[src/rtl/serial_subtractor.sv]
// serial_subtractor
//   Bit-serial subtractor: d = (a - b - bin) mod 2^W, one bit per clock, LSB first.
//   A single full-subtractor cell and a borrow flop replace a W-bit ripple chain.
//   Latency is W cycles from request accept to out_valid. Throughput is one
//   operation every W+2 cycles when out_ready is held high.
//
//   Optional feature: define SERIAL_SUB_OVF_EN to add the ovf output, which
//   flags signed two's-complement overflow of a - b - bin.
//
// Parameters
//   W          operand/result width, W >= 2
// Ports
//   clk        clock, rising edge
//   rst        synchronous active-high reset
//   in_valid   request valid (a, b, bin)
//   in_ready   request ready, high only while idle
//   a, b, bin  minuend, subtrahend, borrow in
//   out_valid  response valid (d, bout, ovf)
//   out_ready  response accepted by consumer
//   d          difference
//   bout       borrow out, 1 iff a < b + bin (unsigned)
//   ovf        signed overflow (SERIAL_SUB_OVF_EN only)
//
// State | meaning
//   IDLE | waiting for a request, in_ready high
//   RUN  | one difference bit per clock, cnt = bit index
//   DONE | result held on d/bout/ovf until out_ready
module serial_subtractor #(
  parameter int W = 8
) (
  input  logic         clk,
  input  logic         rst,
  input  logic         in_valid,
  output logic         in_ready,
  input  logic [W-1:0] a,
  input  logic [W-1:0] b,
  input  logic         bin,
  output logic         out_valid,
  input  logic         out_ready,
  output logic [W-1:0] d,
  output logic         bout
`ifdef SERIAL_SUB_OVF_EN
  ,
  output logic         ovf
`endif
);

  localparam int CW = $clog2(W);
  localparam logic [CW-1:0] CNT_LAST = CW'(W - 1);

  localparam logic [1:0] IDLE = 2'd0;
  localparam logic [1:0] RUN  = 2'd1;
  localparam logic [1:0] DONE = 2'd2;

  logic [1:0]    state;
  logic [W-1:0]  a_sh;
  logic [W-1:0]  b_sh;
  logic          brw;
  logic [CW-1:0] cnt;
  logic          dbit;
  logic          brw_nxt;

  // Full-subtractor cell on the current LSBs of the operand shift registers.
  assign dbit    = a_sh[0] ^ b_sh[0] ^ brw;
  assign brw_nxt = (~a_sh[0] & b_sh[0]) | (~a_sh[0] & brw) | (b_sh[0] & brw);

  assign in_ready  = (state == IDLE);
  assign out_valid = (state == DONE);

  always_ff @(posedge clk) begin
    if (rst) begin
      state <= IDLE;
      a_sh  <= '0;
      b_sh  <= '0;
      brw   <= 1'b0;
      cnt   <= '0;
      d     <= '0;
      bout  <= 1'b0;
`ifdef SERIAL_SUB_OVF_EN
      ovf   <= 1'b0;
`endif
    end else begin
      case (state)
        IDLE: begin
          if (in_valid) begin
            a_sh  <= a;
            b_sh  <= b;
            brw   <= bin;
            cnt   <= '0;
            state <= RUN;
          end
        end
        RUN: begin
          // Difference bits fill the MSB slots that the minuend vacates, so
          // after W shifts a_sh holds the whole result.
          a_sh <= {dbit, a_sh[W-1:1]};
          b_sh <= {1'b0, b_sh[W-1:1]};
          brw  <= brw_nxt;
          if (cnt == CNT_LAST) begin
            d     <= {dbit, a_sh[W-1:1]};
            bout  <= brw_nxt;
`ifdef SERIAL_SUB_OVF_EN
            // Borrow into the MSB differs from borrow out of it exactly on
            // signed overflow.
            ovf   <= brw ^ brw_nxt;
`endif
            cnt   <= '0;
            state <= DONE;
          end else begin
            cnt <= cnt + CW'(1);
          end
        end
        DONE: begin
          if (out_ready) state <= IDLE;
        end
        default: state <= IDLE;
      endcase
    end
  end

endmodule

[config.mk]
export PLATFORM = ihp-sg13g2
export DESIGN_NAME = serial_subtractor
export DESIGN_NICKNAME = d
export VERILOG_FILES = /design/src/rtl/serial_subtractor.sv
export SDC_FILE = /design/constraint.sdc
export NUM_CORES = 1
export LEC_CHECK = 0
export BUFFER_PORTS_ARGS = -buffer_cell sg13g2_buf_2
export CORE_MARGIN = 22
export CORE_UTILIZATION = 56
export CTS_CLUSTER_SIZE = 7
export DETAILED_ROUTE_END_ITERATION = 8
export PLACE_DENSITY = 0.87
export SYNTH_ARGS = -nofsm -noshare
export SYNTH_HDL_FRONTEND = slang
export SYNTH_SLANG_ARGS = --single-unit
export TNS_END_PERCENT = 10
[constraint.sdc]
create_clock -name clk -period 1.1 [get_ports clk]
set_input_delay 0.11 -clock clk [delete_from_list [all_inputs] [get_ports clk]]
set_output_delay 0.11 -clock clk [all_outputs]
set_load 0.02 [all_outputs]
## Word-level counts from Yosys, hierarchy flattened

Index checks and enable logic that the tools add are counted.

| operators by class | value |
|---|---|
| reduce and logical (&&, ||, !) cells | 5 |
| equality and inequality tests | 6 |
| add/subtract/negate cells | 1 |
| bitwise operators | 8 |
| muxes and demuxes | 13 |

Operators by type and width:

| operator | number |
|---|---|
| $pmux 8 s2 | 2 |
| $mux 8 | 2 |
| $mux 2 | 3 |
| $mux 3 | 2 |
| $pmux 2 s3 | 1 |
| $pmux 3 s2 | 1 |
| $ne 2x2->1 const B | 2 |
| $reduce_and 2->1 | 2 |
| $add 3x1->3 const B | 1 |
| $and 1x1->1 | 3 |
| $eq 3x3->1 const B | 1 |
| $reduce_and 3->1 | 1 |
| $eq 2x1->1 const B | 1 |
| $eq 2x2->1 const B | 1 |
| $logic_not 2->1 | 1 |
| $ne 2x1->1 const B | 1 |
| $or 1x1->1 | 2 |
| $pmux 1 s2 | 1 |
| $reduce_bool 2->1 | 1 |
| $xor 1x1->1 | 2 |
| $mux 1 | 1 |
| $not 1->1 | 1 |

| word-level totals | value |
|---|---|
| register bits | 31 |
| bits of input ports | 21 |

## Depth between registers and ports, before layout

Gate-level depths: netlist of run 1.

| logic depth | value |
|---|---|
| depth after elaboration | 5 |
| mapped depth | 7 |
| gate-level depth less buffers | 4 |

## Worst setup path before layout of run 1

OpenSTA, ideal clock, no wires.

| timing | value |
|---|---|
| kind | register to register |
| start | reg state[0] |
| end | reg d[0] |
| arrival time | 757 ps |
| setup slack | 212 ps |
| stages on the path, launching flop included | 7 |
| library setup time | 130 ps |
| data required time | 970 ps |
| cell sequence | dfrbpq_1 > buf_16 > nand4_1 > or2_1 > buf_4 > nand2_1 > a21oi_2 |

| between the ends | value |
|---|---|
| longest elaborated chain between the ends | 2 |

Ends and longest elaborated chain:

| element | line | RTL |
|---|---|---|
| start, declared | 55 | `logic [1:0] state;` |
| start signal, assigned | 72 | `state <= IDLE;` |
| start signal, assigned | 90 | `state <= RUN;` |
| start signal, assigned | 108 | `state <= DONE;` |
| $eq 2x1->1 | 83 | `case (state)` |
| $reduce_and 2->1 (no source line) | -- |  |
| end signal, assigned | 100 | `d <= {dbit, a_sh[W-1:1]};` |
| end, declared | 40 | `output logic [W-1:0] d,` |

No other way between the ends.
A chain may end at the register's enable or synchronous reset.

## Worst setup path in the final report of run 1

| timing | value |
|---|---|
| start | reg state[1] |
| end | reg b_sh[6] |

| between the ends | value |
|---|---|
| longest elaborated chain between the ends | 3 |
| elaborated cells between the ends (all ways) | 6 |
| classes of those cells | eq/ne (2); mux (1); reduce/logical (3) |

Ends and longest elaborated chain:

| element | line | RTL |
|---|---|---|
| $eq 2x1->1 or $logic_not 2->1 (tied branches) | 83 |  |
| $reduce_bool 2->1 (no source line) or $ne 2x2->1 (tied branches) | -- |  |
| $reduce_and 2->1 (no source line) | -- |  |
| end signal, assigned | 97 | `b_sh <= {1'b0, b_sh[W-1:1]};` |
| end, declared | 57 | `logic [W-1:0] b_sh;` |

Parallel ways exist; a longest one is shown, timed or not.

==> impl_metrics.json, run 1 <==
{
  "whs_ps": 73.71,
  "min-delay-start": "rst",
  "rsz0062_at_grt": "no",
  "vias": 1243,
  "r2r_setup_slack_ps": 100,
  "grt_util_metal4_pct": 0,
  "path_buf_inv": 1,
  "ys_seq_elements": 31,
  "netSwitchingFraction_pct": 16.00,
  "yosys-top-cells-area": "dfrbpq_1 51%, nor2_1 9.4%, mux2_1 9.1%, nand2_1 4.6%, nor3_1 4.5%",
  "slowest_delay_ps": 240,
  "dieArea_sq_um": 13750,
  "grt_remaining_overflow": 0,
  "boundaryPins": 32,
  "antenna_found_initial": 0,
  "max_freq_mhz": 998.5,
  "n_fill_cell": 264,
  "internal_power_mw": 1.996,
  "drtIter0Drc": 47,
  "clk_latency_ps": 220,
  "ys_types": 27,
  "area_growth_pct": 19.50,
  "vias_per_cell": 4.972,
  "drtAntennaViolNets": 0,
  "cts_tree": "built",
  "p_clk_share_pct": 23.0,
  "clk_path_buf_depth": 2,
  "clk_pin_slew_ps": 40,
  "grtUsagemetal3_pct": 7.367,
  "p_comb_share_pct": 8.9,
  "htree_levels": 3,
  "worstSetupStartpoint": "state[1]",
  "numCtsBuffers": 9,
  "core_area_sq_um": 5240,
  "ff2ff_path_depth": 5,
  "synth.avg_cell_area_sq_um": 17.47,
  "period_share_pct": 91.05,
  "worst_slew_pin_slew_ps": 224.2,
  "fin_skew_ps": 1.953,
  "routed_wl_microns": 5024,
  "power-per-cell-area_nw_per_um2": 661.9,
  "maxSlewHeadroom_pct": 91.06,
  "hold_violations": 0,
  "ctsRootBufferMaster": "buf_4",
  "cp_data_required_time_ps": 1200,
  "status": "finished clean",
  "seq_area_frac_synth_pct": 50.54,
  "grt_use_metal2_pct": 15.05,
  "grt_usage_pct": 5.355,
  "diodes": 0,
  "worstHoldPathCells": 2,
  "postCtsHoldBufs": 0,
  "grt_pass1_vias": 1330,
  "worstSetupPathDepth": 5,
  "place_congestion": 0.4912,
  "endpoint": "b_sh[6]",
  "hp-class": "input pin to flop",
  "drc": 0,
  "slowest_stage": "dfrbpq_1",
  "io_buffer_count": 31,
  "ys_warn_count": 1,
  "grt_max_degree": 9,
  "grt_first_pass_wirelength_microns": 8042,
  "cap_violations": 0,
  "netlist.area_leader.share_pct": 50.54,
  "yosys.area.top_type": "dfrbpq_1",
  "netlist_instances": 172,
  "dr.pass1.iters": 4,
  "cp_top_family": "flip-flops",
  "r2r_start": "state[1]",
  "r2r_end": "b_sh[6]",
  "worstPathArrival_ps": 1100,
  "peakVddDrop_mv": 7.448,
  "die_h_microns": 117.3,
  "die_w_microns": 117.3,
  "taps": 0,
  "finalSetupTns_ps": 0,
  "setup_viol_count_final": 0,
  "maxSlewViolCount": 0,
  "place_hpwl_microns": 4075,
  "drv_fanout": 0,
  "worst_setup_path_start_kind": "flop",
  "period_needed_ps": 1002,
  "worstSetupPathType": "flop to flop",
  "crit_fanout": 8,
  "syn-cell-area_sq_um": 3005,
  "grt_busiest_layer": "Metal2",
  "fp-row-count": 19,
  "start_util_pct": 57.34,
  "end_kind": "flop",
  "drive_above_1_share_pct": 23.20,
  "p_switching_uw": 380.3,
  "num-nets-final": 272,
  "crit_chain": "nand2b_2 -> buf_1 -> mux2_1 -> nor2_1 -> nor3_1",
  "p_leak_nw": 121.0,
  "clkSinkCount": 31,
  "wl_per_cell_microns": 20.10,
  "seq_power_share_pct": 68.2
}
## flip-flops by register name, summed over array words and instances, names as in the netlist
signal,count
cnt,3
a_sh,8
d,8
state,2
bout,1
b_sh,8
brw,1
## layout make-up
| class | instances | area, sq um | area share [%] |
|---|---|---|---|
| Clock buffer | 9 | 130.6 | 3.638 |
| Inverter | 1 | 5.443 | 0.1516 |
| Clock inverter | 1 | 5.443 | 0.1516 |
| Sequential cell | 31 | 1519 | 42.29 |
| Multi-Input combinational cell | 128 | 1285 | 35.78 |
| Tie cell | 31 | 225.0 | 6.266 |
| Timing Repair Buffer | 49 | 420.9 | 11.72 |
## per-layer routing
| metal | up-vias | routed length [microns] |
|---|---|---|
| Metal1 | 723 | - |
| Metal2 | 514 | 2976 |
| Metal3 | 6 | 2004 |
| Metal4 | 0 | 42 |
| Metal5 | - | 0 |
## placed cells by master, fill, tap and decap left out, types with 4 or more instances in the layout
| master | count |
|---|---|
| nand2b_1 | 4 |
| buf_1 | 13 |
| nand2_1 | 19 |
| buf_4 | 9 |
| nor2_1 | 39 |
| a21oi_1 | 8 |
| a21oi_2 | 7 |
| buf_2 | 36 |
| mux2_1 | 15 |
| nor2_2 | 4 |
| tiehi | 31 |
| dfrbpq_1 | 31 |
| nor3_1 | 15 |
## cell families (layout without fill, tap and decap cells)
group / Yosys count / count (layout) / synth area share [%]
xor+xnor: 3 / 3 / 1.449
simple gates: 91 / 91 / 24.94
compound gates: 19 / 19 / 7.304
other cells: 1 / 31 / 0.2416
flops: 31 / 31 / 50.54
buf+inv: 12 / 60 / 6.462
mux: 15 / 15 / 9.058
## how the worst min path moves through the flow
| stage | slack [ps] | endpoint |
|---|---|---|
| 5_1_grt | 60 | a_sh[3] |
| 3_5_place_dp | 300 | a_sh[3] |
| 4_1_cts | 60 | a_sh[3] |
| 3_3_place_gp | 290 | d[7] |
| 2_1_floorplan | 170 | a_sh[5] |
| 6_report | 70 | a_sh[3] |
## power by group through the flow
| stage | Clock, mW | Sequential (mW) | Combinational (mW) |
|---|---|---|---|
| final | 0.546 | 1.62 | 0.211 |
| after global routing | 0.613 | 1.62 | 0.231 |
| after CTS | 0.564 | 1.62 | 0.210 |
| after detailed placement | 0 | 1.64 | 0.209 |
| after global placement | 0 | 1.64 | 0.203 |
| after floorplan | 0 | 1.63 | 0.171 |
## repair_timing
item                       CTS  global route
gates resized for setup      0             1
setup endpoints to repair    0             8
setup buffers                0             1
## stage by stage
stage | util, % | setup WS (ps) | cell area, sq um | std cells | total power [mW]
3_3_place_gp | 65.75 | 106.7 | 3446 | 239 | 1.838
4_1_cts | 68.35 | 81.35 | 3582 | 249 | 2.395
2_1_floorplan | - | 212.4 | 3222 | 202 | 1.799
6_report | 68.52 | 98.45 | 3591 | 250 | 2.377
3_5_place_dp | 65.75 | 90.51 | 3446 | 239 | 1.845
5_1_grt | 68.52 | 4.065 | 3591 | 250 | 2.468
## cell usage after synthesis (all sizes together)
library cell and n:
nand2 19, nor2b 3, nand4 1, or2 2, mux2 15, inv 1
nor3 16, a22oi 2, tiehi 1, dlygate4sd2 1, nand3b 2, nand2b 5
xnor2 3, buf 10, nor2 43, dfrbpq 31, o21ai 1, a21oi 15
a221oi 1
Power figures use the tool's default switching activity.
==> run 2, diff against run 1 <==
--- a/config.mk
+++ b/config.mk
@@ -10,6 +10,7 @@
 export CORE_UTILIZATION = 56
 export CTS_CLUSTER_SIZE = 7
 export DETAILED_ROUTE_END_ITERATION = 8
+export HOLD_SLACK_MARGIN = 0.1
 export PLACE_DENSITY = 0.87
 export SYNTH_ARGS = -nofsm -noshare
 export SYNTH_HDL_FRONTEND = slang
==> constraint.sdc (replaced) <==
create_clock -name clk -period 1.1 [get_ports clk]
set_input_delay 0.11 -clock clk [delete_from_list [all_inputs] [get_ports clk]]
set_output_delay 0.11 -clock clk [all_outputs]
set_load 0.01 [all_outputs]
==> run 2 against run 1 <==
  * Via count up 0.40%
  * Die area is the same
  * First-iteration DRC count is 2.1% lower
  * Global-route usage barely moved
  * Highest routed layer unchanged
  * Critical endpoint unchanged
  * Clock skew about the same
  * Hold slack gained 45 ps
  * Sequential share of layout area decreased by 0.19 points
==> impl_metrics.json, run 2 (same netlist as run 1, synthesis figures left out) <==
{
  "period_needed_ps": 1002,
  "power-per-cell-area_nw_per_um2": 659.3,
  "max_freq_mhz": 998.4,
  "io_buffer_count": 31,
  "worst_slack_ps": 98.41,
  "cap_violations": 0,
  "wl_per_cell_microns": 20.10,
  "dieArea_sq_um": 13750,
  "routed_wl_microns": 5044,
  "clk_path_buf_depth": 2,
  "ctsRootBufferMaster": "buf_4",
  "place_hpwl_microns": 4075,
  "die_w_microns": 117.3,
  "drtIter0Drc": 46,
  "hold_violations": 0,
  "grt_pass1_vias": 1340,
  "maxSlewViolCount": 0,
  "taps": 0,
  "htree_levels": 3,
  "final_common_cell": "nor2_1",
  "vias": 1248,
  "numCtsBuffers": 9,
  "n_fill_cell": 262,
  "worst_slew_pin_slew_ps": 224.2,
  "grt_usage_pct": 5.377,
  "start_util_pct": 57.34,
  "clkSinkCount": 31,
  "worst_setup_path_start_kind": "flop",
  "drtAntennaViolNets": 0,
  "crit_fanout": 8,
  "metal2Wirelength_microns": 2977,
  "clk_latency_ps": 220,
  "p_leak_nw": 120.6,
  "boundaryPins": 32,
  "grt_first_pass_wirelength_microns": 8085,
  "hp-class": "input pin to flop",
  "worstSetupPathType": "flop to flop",
  "period_share_pct": 91.05,
  "worstPathArrival_ps": 1100,
  "die_h_microns": 117.3,
  "grt_max_degree": 9,
  "num-nets-final": 273,
  "cp_data_required_time_ps": 1200,
  "wl_metal3_microns": 2016,
  "clk_pin_slew_ps": 40,
  "fin_skew_ps": 1.933,
  "postPlaceCellArea_sq_um": 3446,
  "grt_remaining_overflow": 0,
  "maxSlewHeadroom_pct": 91.06,
  "pre_cts_ws_ps": 90.51,
  "top_regs": "a_sh x8, b_sh x8, d x8",
  "peakVddDrop_mv": 7.448,
  "rsz0062_at_grt": "no",
  "antenna_found_initial": 0,
  "design_area_sq_um": 3607,
  "layout_common_cells": "39 x nor2_1, 36 x buf_2, 31 x dfrbpq_1, 31 x tiehi, 19 x nand2_1",
  "cts_tree": "built",
  "core_area_sq_um": 5240,
  "status": "finished clean",
  "diodes": 0,
  "drv_fanout": 0,
  "setup_viol_count_final": 0,
  "finalSetupTns_ps": 0,
  "fp-row-count": 19,
  "area_growth_pct": 20.05,
  "drive_above_1_share_pct": 23.11,
  "wl_metal4_microns": 50,
  "vias_per_cell": 4.972,
  "drc": 0,
  "end_kind": "flop",
  "whs_ps": 118.4,
  "place_congestion": 0.4912,
  "dr.pass1.iters": 4
}
-- run 2: routing by layer --
metal | vias to the layer above | track usage (%) | share of wire, %
Metal1 | 725 | - | -
Metal2 | 517 | 15.05 | 59
Metal3 | 6 | 7.445 | 40
Metal4 | 0 | 0 | 0.99
Metal5 | - | 0 | 0
-- run 2: stage by stage --
step	power, mW	util [%]	cells
floorplan	1.798	-	202
global placement	1.837	65.75	239
detailed placement	1.844	65.75	239
CTS	2.396	68.66	250
global route	2.470	68.84	251
finish	2.378	68.84	251
-- run 2: worst max-delay path: stages, from the launching register on --
cell      delay, ps
dfrbpq_1        240
nand2b_2        120
buf_1           200
mux2_1          210
nor2_1           70
nor3_1           50
-- run 2: repair_timing --
action / CTS / global route
hold buffers: 1 / 0
hold endpoints to repair: 2 / 0
setup endpoints to repair: 0 / 8
gates resized for setup: 0 / 1
setup buffers: 0 / 1
-- run 2: path summary, 6_finish.rpt --
path | from | endpoint | slack (ps) | cells after the start
hold reg to reg | d[2] | d[2] | 310 | 2
hold / removal | out_ready | state[1] | 120 | 3
setup reg to reg | state[1] | b_sh[6] | 100 | 5
setup / recovery | state[1] | b_sh[6] | 100 | 5
-- run 2: layout make-up --
cell class / instances / area (sq um) / area share, %
Timing Repair Buffer: 50 / 437.3 / 12.12
Clock inverter: 1 / 5.443 / 0.1509
Inverter: 1 / 5.443 / 0.1509
Sequential cell: 31 / 1519 / 42.10
Multi-Input combinational cell: 128 / 1285 / 35.61
Tie cell: 31 / 225.0 / 6.237
Clock buffer: 9 / 130.6 / 3.622
-- run 2: where the power goes --
group          switching, mW  total [mW]  internal [mW]
logic                  0.107       0.212          0.105
clock network          0.245       0.546          0.301
registers             0.0276        1.62           1.59
==> run 3, diff against run 2 <==
--- a/config.mk
+++ b/config.mk
@@ -6,12 +6,15 @@
 export NUM_CORES = 1
 export LEC_CHECK = 0
 export BUFFER_PORTS_ARGS = -buffer_cell sg13g2_buf_2
+export CORE_ASPECT_RATIO = 0.8
 export CORE_MARGIN = 22
 export CORE_UTILIZATION = 56
 export CTS_CLUSTER_SIZE = 7
 export DETAILED_ROUTE_END_ITERATION = 8
 export HOLD_SLACK_MARGIN = 0.1
 export PLACE_DENSITY = 0.87
+export SKIP_CTS_REPAIR_TIMING = 1
+export SLEW_MARGIN = 40
 export SYNTH_ARGS = -nofsm -noshare
 export SYNTH_HDL_FRONTEND = slang
 export SYNTH_SLANG_ARGS = --single-unit
==> run 3 against run 2 <==
  * Sequential share of layout area decreased by 0.12 points
  * Largest power group unchanged
  * Core utilization increased by 0.23 points
  * Wire length increased by 1.6%
  * Clock power increased by 3%
==> impl_metrics.json, run 3 (same netlist as run 1, synthesis figures left out) <==
{
  "r2r_start": "state[0]",
  "numCtsBuffers": 9,
  "clk_latency_ps": 220,
  "path_buf_inv": 3,
  "status": "finished clean",
  "postPlaceCellArea_sq_um": 3462,
  "grtUsagemetal3_pct": 7.981,
  "crit_chain": "buf_1 -> buf_2 -> nor2b_2 -> buf_2",
  "worstPathArrival_ps": 880,
  "place_congestion": 0.4815,
  "drtIter0Drc": 76,
  "pre_cts_ws_ps": 114.3,
  "finalSetupTns_ps": 0,
  "worst_setup_path_start_kind": "flop",
  "dr.pass1.iters": 4,
  "area_growth_pct": 20.53,
  "boundaryPins": 32,
  "layout_common_cells": "39 x nor2_1, 36 x buf_2, 31 x tiehi",
  "hold_violations": 0,
  "worstSetupPathType": "flop to primary output",
  "crit_fanout": 7,
  "diodes": 0,
  "power-per-cell-area_nw_per_um2": 663.2,
  "grt_first_pass_wirelength_microns": 8402,
  "worst_slack_ps": 114.4,
  "finalPower_mw": 2.402,
  "p_comb_share_pct": 8.9,
  "fp-row-count": 17,
  "antenna_found_initial": 0,
  "cap_violations": 0,
  "maxSlewViolCount": 0,
  "grt_busiest_layer": "Metal2",
  "design_area_sq_um": 3622,
  "core_area_sq_um": 5244,
  "fin_util_pct": 69.07,
  "period_share_pct": 89.60,
  "vias_per_cell": 5.236,
  "fin_skew_ps": 3.381,
  "vias": 1309,
  "slowest_delay_ps": 210,
  "peakVddDrop_mv": 5.397,
  "cp_top_family": "buffers and inverters",
  "drive_above_1_share_pct": 24.40,
  "die_h_microns": 109.5,
  "routed_wl_microns": 5126,
  "io_buffer_count": 31,
  "p_clk_share_pct": 23.5,
  "grt_max_degree": 9,
  "worst_slew_pin_slew_ps": 206.6,
  "clkSinkCount": 31,
  "end_kind": "primary output",
  "final_common_cell": "nor2_1",
  "grt_pass1_vias": 1380,
  "grt_util_metal4_pct": 0,
  "seq_power_share_pct": 67.6,
  "period_needed_ps": 985.6,
  "grt_remaining_overflow": 0,
  "wl_per_cell_microns": 20.50,
  "grt_use_metal2_pct": 15.21,
  "slowest_stage": "dfrbpq_2",
  "clk_pin_slew_ps": 40,
  "netSwitchingFraction_pct": 16.71,
  "top_regs": "a_sh x8, b_sh x8, d x8",
  "drc": 0,
  "p_leak_nw": 121.3,
  "worstSetupStartpoint": "state[1]",
  "grt_usage_pct": 5.580,
  "drv_fanout": 0,
  "maxSlewHeadroom_pct": 91.76,
  "start_util_pct": 57.30,
  "internal_power_mw": 2.000,
  "crit_top_cell": "buf_2",
  "rsz0062_at_grt": "no",
  "drtAntennaViolNets": 0,
  "max_freq_mhz": 1015,
  "hp-class": "input pin to flop",
  "clk_path_buf_depth": 2,
  "die_w_microns": 125.9,
  "dieArea_sq_um": 13790,
  "setup_viol_count_final": 0,
  "htree_levels": 3,
  "ctsRootBufferMaster": "buf_4",
  "min-delay-start": "out_ready",
  "cp_data_required_time_ps": 990,
  "p_switching_uw": 401.4,
  "place_hpwl_microns": 4123,
  "cts_tree": "built",
  "num-nets-final": 272,
  "taps": 0
}
==> run 3: changes by cell type in the layout (fill, tap and decap cells not counted) <==
cell	previous run	this run
buf_1	13	11
buf_8	0	1
dfrbpq_1	31	30
dfrbpq_2	0	1
nor2b_1	3	2
nor2b_2	0	1
==> run 3: metrics by stage <==
stage / std cells / hold slack [ps]
6_report: 250 / 125.5
5_1_grt: 250 / 133.2
4_1_cts: 249 / 77.15
3_5_place_dp: 239 / 290.9
3_3_place_gp: 239 / 289.3
2_1_floorplan: 202 / 168.7
==> run 3: power groups by stage <==
stage | combinational [mW] | sequential (mW) | clock, mW
after floorplan | 0.170 | 1.63 | 0
after global routing | 0.238 | 1.63 | 0.608
after global placement | 0.200 | 1.64 | 0
final | 0.213 | 1.62 | 0.564
after CTS | 0.208 | 1.62 | 0.574
after detailed placement | 0.207 | 1.64 | 0
==> run 3: routing by layer <==
layer   vias up  wire length [microns]
Metal4        0                     78
Metal2      571                   2943
Metal1      723                      -
Metal3       15                   2103
Metal5        -                      0
==> run 3: cell type report <==
class | instances | area, sq um
tie cells | 31 | 225.0
clock inverters | 1 | 5.443
multi-input cells | 128 | 1288
flip-flops and latches | 31 | 1520
fillers | 260 | 1622
inverters | 1 | 5.443
clock buffers | 9 | 130.6
repair buffers | 49 | 446.3
==> run 3: worst reg2reg max path, stage delays in order, from the launching register on <==
cell and delay (ps):
dfrbpq_1 250, nand4_1 140, buf_1 120, nor2_2 70, buf_2 130, nand2_1 80
a21oi_2 60
==> run 3: path summary, 6_finish.rpt <==
check | end | cells past startpoint | slack (ps)
min | state[1] | 3 | 130
max | out_valid | 4 | 110
max reg2reg | d[5] | 6 | 120
min reg2reg | d[7] | 2 | 300
